**src/rtl/mandelbrot_iter.sv**
```systemverilog
// mandelbrot_iter
// ----------------------------------------------------------------------------
// Iterative Mandelbrot escape-time engine. The engine takes one point c and
// iterates z <- z^2 + c (starting at z = 0), one iteration per clock. It
// reports how many iterations ran before |z|^2 exceeded 4.0, or MAX_ITER if
// the point never escaped. Only one point is in flight at a time.
//
// Numbers are signed fixed point Q(WIDTH-FRAC).FRAC.
//
// Ports
//   clk           rising-edge clock
//   rst_n         asynchronous active-low reset
//   in_valid      c_re/c_im carry a point
//   in_ready      engine is idle and will accept a point this cycle
//   c_re, c_im    point coordinates, legal range [-2.0, 2.0)
//   out_valid     escape_count holds a finished result
//   out_ready     downstream accepts the result
//   escape_count  iteration count at escape, or MAX_ITER
// ----------------------------------------------------------------------------
module mandelbrot_iter #(
  parameter int WIDTH    = 18,
  parameter int FRAC     = 14,
  parameter int MAX_ITER = 255
) (
  input  logic                    clk,
  input  logic                    rst_n,
  input  logic                    in_valid,
  output logic                    in_ready,
  input  logic signed [WIDTH-1:0] c_re,
  input  logic signed [WIDTH-1:0] c_im,
  output logic                    out_valid,
  input  logic                    out_ready,
  output logic [7:0]              escape_count
);

  // Products are formed at double width so nothing is lost before the
  // fractional shift; the magnitude only needs WIDTH+2 bits because the
  // escape test keeps |z| small enough that |z|^2 stays well under 64.
  localparam int PW = 2 * WIDTH;
  localparam int MW = WIDTH + 2;
  localparam logic [MW-1:0] FOUR = MW'(4) << FRAC;
  localparam logic [7:0]    ITER_CAP = 8'(MAX_ITER);

  typedef enum logic [1:0] {
    IDLE = 2'd0,
    ITER = 2'd1,
    DONE = 2'd2
  } state_t;

  state_t                  state_reg;
  logic signed [WIDTH-1:0] c_re_reg;
  logic signed [WIDTH-1:0] c_im_reg;
  logic signed [WIDTH-1:0] z_re_reg;
  logic signed [WIDTH-1:0] z_im_reg;
  logic [7:0]              n_reg;
  logic [7:0]              count_reg;
  logic                    in_ready_reg;
  logic                    out_valid_reg;

  // --------------------------------------------------------------------------
  // Datapath: one full iteration step evaluated combinationally from z
  // --------------------------------------------------------------------------
  logic signed [PW-1:0] z_re_ext;
  logic signed [PW-1:0] z_im_ext;
  logic signed [PW-1:0] c_re_ext;
  logic signed [PW-1:0] c_im_ext;
  logic signed [PW-1:0] zr2;
  logic signed [PW-1:0] zi2;
  logic signed [PW-1:0] zri;
  logic [MW-1:0]        mag;
  logic                 escaped;
  logic                 at_cap;
  logic signed [WIDTH-1:0] z_re_next;
  logic signed [WIDTH-1:0] z_im_next;

  // Size casts of signed operands sign-extend.
  assign z_re_ext = PW'(z_re_reg);
  assign z_im_ext = PW'(z_im_reg);
  assign c_re_ext = PW'(c_re_reg);
  assign c_im_ext = PW'(c_im_reg);

  assign zr2 = (z_re_ext * z_re_ext) >>> FRAC;
  assign zi2 = (z_im_ext * z_im_ext) >>> FRAC;
  assign zri = (z_re_ext * z_im_ext) >>> FRAC;

  // Both squares are non-negative, so the sum is treated as unsigned.
  assign mag     = MW'(zr2 + zi2);
  assign escaped = (mag > FOUR);
  assign at_cap  = (n_reg == ITER_CAP);

  // The escape test precedes every update, so only |z| <= 2 reaches here and
  // the truncation to WIDTH never wraps for legal c.
  assign z_re_next = WIDTH'(zr2 - zi2 + c_re_ext);
  assign z_im_next = WIDTH'((zri <<< 1) + c_im_ext);

  // --------------------------------------------------------------------------
  // Control FSM with registered handshake outputs
  // --------------------------------------------------------------------------
  always_ff @(posedge clk or negedge rst_n) begin
    if (!rst_n) begin
      state_reg     <= IDLE;
      c_re_reg      <= '0;
      c_im_reg      <= '0;
      z_re_reg      <= '0;
      z_im_reg      <= '0;
      n_reg         <= '0;
      count_reg     <= '0;
      in_ready_reg  <= 1'b1;
      out_valid_reg <= 1'b0;
    end else begin
      case (state_reg)
        IDLE: begin
          if (in_valid) begin
            c_re_reg     <= c_re;
            c_im_reg     <= c_im;
            z_re_reg     <= '0;
            z_im_reg     <= '0;
            n_reg        <= '0;
            in_ready_reg <= 1'b0;
            state_reg    <= ITER;
          end
        end

        ITER: begin
          if (escaped) begin
            count_reg <= n_reg;
            state_reg <= DONE;
          end else if (at_cap) begin
            count_reg <= ITER_CAP;
            state_reg <= DONE;
          end else begin
            z_re_reg <= z_re_next;
            z_im_reg <= z_im_next;
            n_reg    <= n_reg + 8'd1;
          end
        end

        DONE: begin
          // The count is registered on DONE entry; out_valid follows one
          // cycle later so the color mapper always sees a settled count
          // straight from a flop. The handshake only completes once
          // out_valid is actually presented.
          if (!out_valid_reg) begin
            out_valid_reg <= 1'b1;
          end else if (out_ready) begin
            out_valid_reg <= 1'b0;
            in_ready_reg  <= 1'b1;
            state_reg     <= IDLE;
          end
        end

        default: begin
          out_valid_reg <= 1'b0;
          in_ready_reg  <= 1'b1;
          state_reg     <= IDLE;
        end
      endcase
    end
  end

  assign in_ready     = in_ready_reg;
  assign out_valid    = out_valid_reg;
  assign escape_count = count_reg;

endmodule
```
**config.mk**
```make
export PLATFORM = asap7
export DESIGN_NAME = mandelbrot_iter
export DESIGN_NICKNAME = d
export VERILOG_FILES = /design/src/rtl/mandelbrot_iter.sv
export SDC_FILE = /design/constraint.sdc
export NUM_CORES = 2
export LEC_CHECK = 0
export ABC_AREA = 1
export BUFFER_PORTS_ARGS = -buffer_cell BUFx2_ASAP7_75t_R
export CORE_MARGIN = 2.5
export CORE_UTILIZATION = 47
export CORNER = BC
export DETAILED_ROUTE_END_ITERATION = 10
export SYNTH_ARGS = -nofsm -noshare
export SYNTH_HDL_FRONTEND = slang
export SYNTH_SLANG_ARGS = --single-unit
```
**constraint.sdc**
```tcl
# times in ps, capacitances in fF
create_clock -name clk -period 1190 [get_ports clk]
set_input_delay 178.5 -clock clk [delete_from_list [all_inputs] [get_ports clk]]
set_output_delay 178.5 -clock clk [all_outputs]
set_load 3 [all_outputs]
```
==> results_dict.tcl <==
set metrics [dict create \
    route.detailed.drc 0 \
    drv_slew 0 \
    cp-end-kind "flip-flop" \
    hpwl_mm 11.9 \
    fin_crit_ps 1085 \
    hold_path_class "reg -> reg" \
    cts_hold_buf 0 \
    yosys_warnings 1 \
    portBuffers 49 \
    die_h_um 40.6 \
    timing.hold.ws_ps 39.7 \
    antenna_left 0 \
    critPathSlowestCell "DFFASRHQNx1" \
    ys_ff_latch 92 \
    finalPower_mw 3.91 \
    post-cts-setup-buffer-count 0 \
    cp_data_arrival_time_ps 1122 \
    max_freq_mhz 922 \
    startpoint "z_re_reg[10]" \
    cpMostUsedCell "INVx1" \
    cts_resized 0 \
    grt_usage_pct 10.9 \
    root_buffer "BUFx8" \
    holdCritStartpoint "escape_count[0]" \
    pre_cts_ws_ps 122 \
    worst-path-max-fanout 14 \
    cts_buffer_depth 2 \
    die_w_um 40.6 \
    grt-ovfl-total 0 \
    start_util_pct 47.4 \
    wl_m4_mm 1.74 \
    ys_top_cells_by_count "1178 x INVx1, 792 x NOR2x1, 607 x XOR2x2" \
    row_count 131 \
    p_sw_share_pct 58.5 \
    pwr-share-comb_pct 91.2 \
    r2r.worst_path.cells 43 \
    synthArstFlopShare_pct 100 \
    grt_max_degree 57 \
    ios 50 \
    p_int_mw 1.62 \
    final_util_pct 48.2 \
    area_growth_pct 1.60 \
    seq_area_frac_synth_pct 5.84 \
    fp.coreArea_um2 1260 \
    startpoint_type "flip-flop" \
    drive_gt1_share_pct 26.6 \
    wl_m3_mm 7.56 \
    fin_crit_sh_pct 91.1 \
    final_hold_viol_count 0 \
    cts_tree "built" \
    clock-sinks 92 \
    wl_per_cell_um 2.65 \
    drt_iter0_drc 944 \
    place_congestion 0.604 \
    p_sw_mw 2.29 \
    setup-violations-final 0 \
    antenna_cells 0 \
    wl_m2_mm 5.17 \
    finalNetCount 5958 \
    r2r-end "z_re_reg[16]" \
    max_stage_delay_ps 91 \
    htreeDepth 3 \
    crit_type "reg -> reg" \
    viasPerCell 7.56 \
    peakVddDrop_mv 4.25 \
    route.vias.total 42700 \
    tightest_slew_ps 221 \
    required_ps 1228 \
    skew_ps 5.81 \
    clk_latency_ps 54 \
    path_clk_slew_ps 21 \
    drt-total-wl_mm 15.0 \
    synth_top_cell_area_share_pct 20.5 \
    power_density_nw_per_um2 6450 \
    p_seq_share_pct 6.1 \
    slew_headroom_pct 30.9 \
    r2r_setup_slack_ps 105 \
    cts_made_buffers 9 \
    power.share.clock_pct 2.7 \
    grt_pass1_wl_mm 22.8 \
    ys_top_cells_by_area "FAx1 21%, XOR2x2 16%, NOR2x1 12%" \
    maxCapViolCount 0 \
    worst_r2r_startpoint "z_re_reg[10]" \
    rsz0062_at_grt "no" \
    outcome "completed" \
    yosysMostFrequentCell "INVx1" \
    syn_area_per_cell_um2 0.112 \
    leakage_nw 442 \
    setup_ws_ps 105 \
    n_fill_cell 6904 \
    synth_top_area_cell "FAx1" \
    holdPathEnd "escape_count[0]" \
    syn_area_um2 597 \
    tns_ps 0 \
    ys_types 43 \
    synth-main-ff-cell "DFFASRHQNx1" \
    netlist_instances 5313 \
    drt_first_pass_iters 4 \
    min_path_cells 1 \
    grt_pass1_vias 40200 \
    design.die.area_um2 1650 \
]
how the worst max path moves through the flow:
stage	cells after the start	slack (ps)	to
CTS	43	116	z_re_reg[16]
finish	43	105	z_re_reg[16]
global placement	43	134	z_re_reg[16]
global route	43	68	z_re_reg[16]
floorplan	46	193	z_re_reg[16]
detailed placement	43	122	z_re_reg[16]
placed cells by master (no fill, tap or decap), types with 4 or more instances in the layout:
cell	instances
AOI211x1	5
AOI21x1	188
NOR2x1	791
XOR2x2	607
BUFx3	84
NAND2x2	52
NAND3x2	41
AOI22x1	12
NOR3x1	12
NAND2x1	227
BUFx6f	8
NOR2x2	11
AO221x1	8
INVx1	1177
TIEHIx1	92
NAND3x1	35
BUFx8	9
AO21x1	225
AO32x1	158
AND2x2	243
XNOR2x2	74
AO22x1	23
DFFASRHQNx1	92
OR3x1	8
OR2x2	18
FAx1	601
OA21x2	147
CKINVDCx6p67	4
AND3x1	54
BUFx2	49
OA211x2	4
MAJx2	45
INVx2	8
OAI21x1	190
cell families after synthesis:
| group | Yosys count | share of synthesized area [%] |
|---|---|---|
| compound gates | 968 | 17.7 |
| xor+xnor | 682 | 18.3 |
| fa+ha+maj | 646 | 21.5 |
| buf+inv | 1427 | 12.0 |
| flops | 92 | 5.84 |
| other cells | 1 | 0.00733 |
| simple gates | 1497 | 24.6 |
power groups by stage:
stage          sequential [mW]  combinational (mW)  clock (mW)
6_report                 0.238                3.57       0.107
5_1_grt                  0.241                3.72       0.113
4_1_cts                  0.238                3.57       0.109
3_5_place_dp             0.240                3.56           0
3_3_place_gp             0.240                3.55           0
2_1_floorplan            0.202                3.27           0
worst max-delay path: cells and delay by family, from the launching register on:
family	cells	cell delay, ps
buffers and inverters	10	195
xor gates and xnor gates	2	66
adders and majority gates	7	303
AOI/OAI and AO/OA	10	187
DFF	1	91
and+or+nand+nor	14	215
through the flow:
step	instance area, um2	std cells
finish	607	5650
global route	607	5650
CTS	607	5650
detailed placement	603	5634
global placement	603	5634
floorplan	601	5404
cell type report:
type / instances / area [um2] / share of cell area (%)
Clock buffer: 10 / 1.81 / 0.298
Clock inverter: 6 / 1.59 / 0.262
Inverter: 1188 / 52.2 / 8.60
Multi-Input combinational cell: 3793 / 491 / 80.9
Sequential cell: 92 / 34.9 / 5.75
Tap cell: 328 / 9.56 / 1.58
Tie cell: 92 / 4.02 / 0.663
Timing Repair Buffer: 141 / 12.1 / 1.99
layer usage:
metal / vias up / global-route usage (%) / share of wire, %
M1: 14800 / - / -
M2: 24700 / 24.5 / 35
M3: 2824 / 23.1 / 50
M4: 416 / 3.00 / 12
M5: 12 / 2.19 / 3.3
M6: 2 / 0.110 / 0.12
M7: - / 0 / 0
Note: power is estimated with default switching activity, not from simulation.
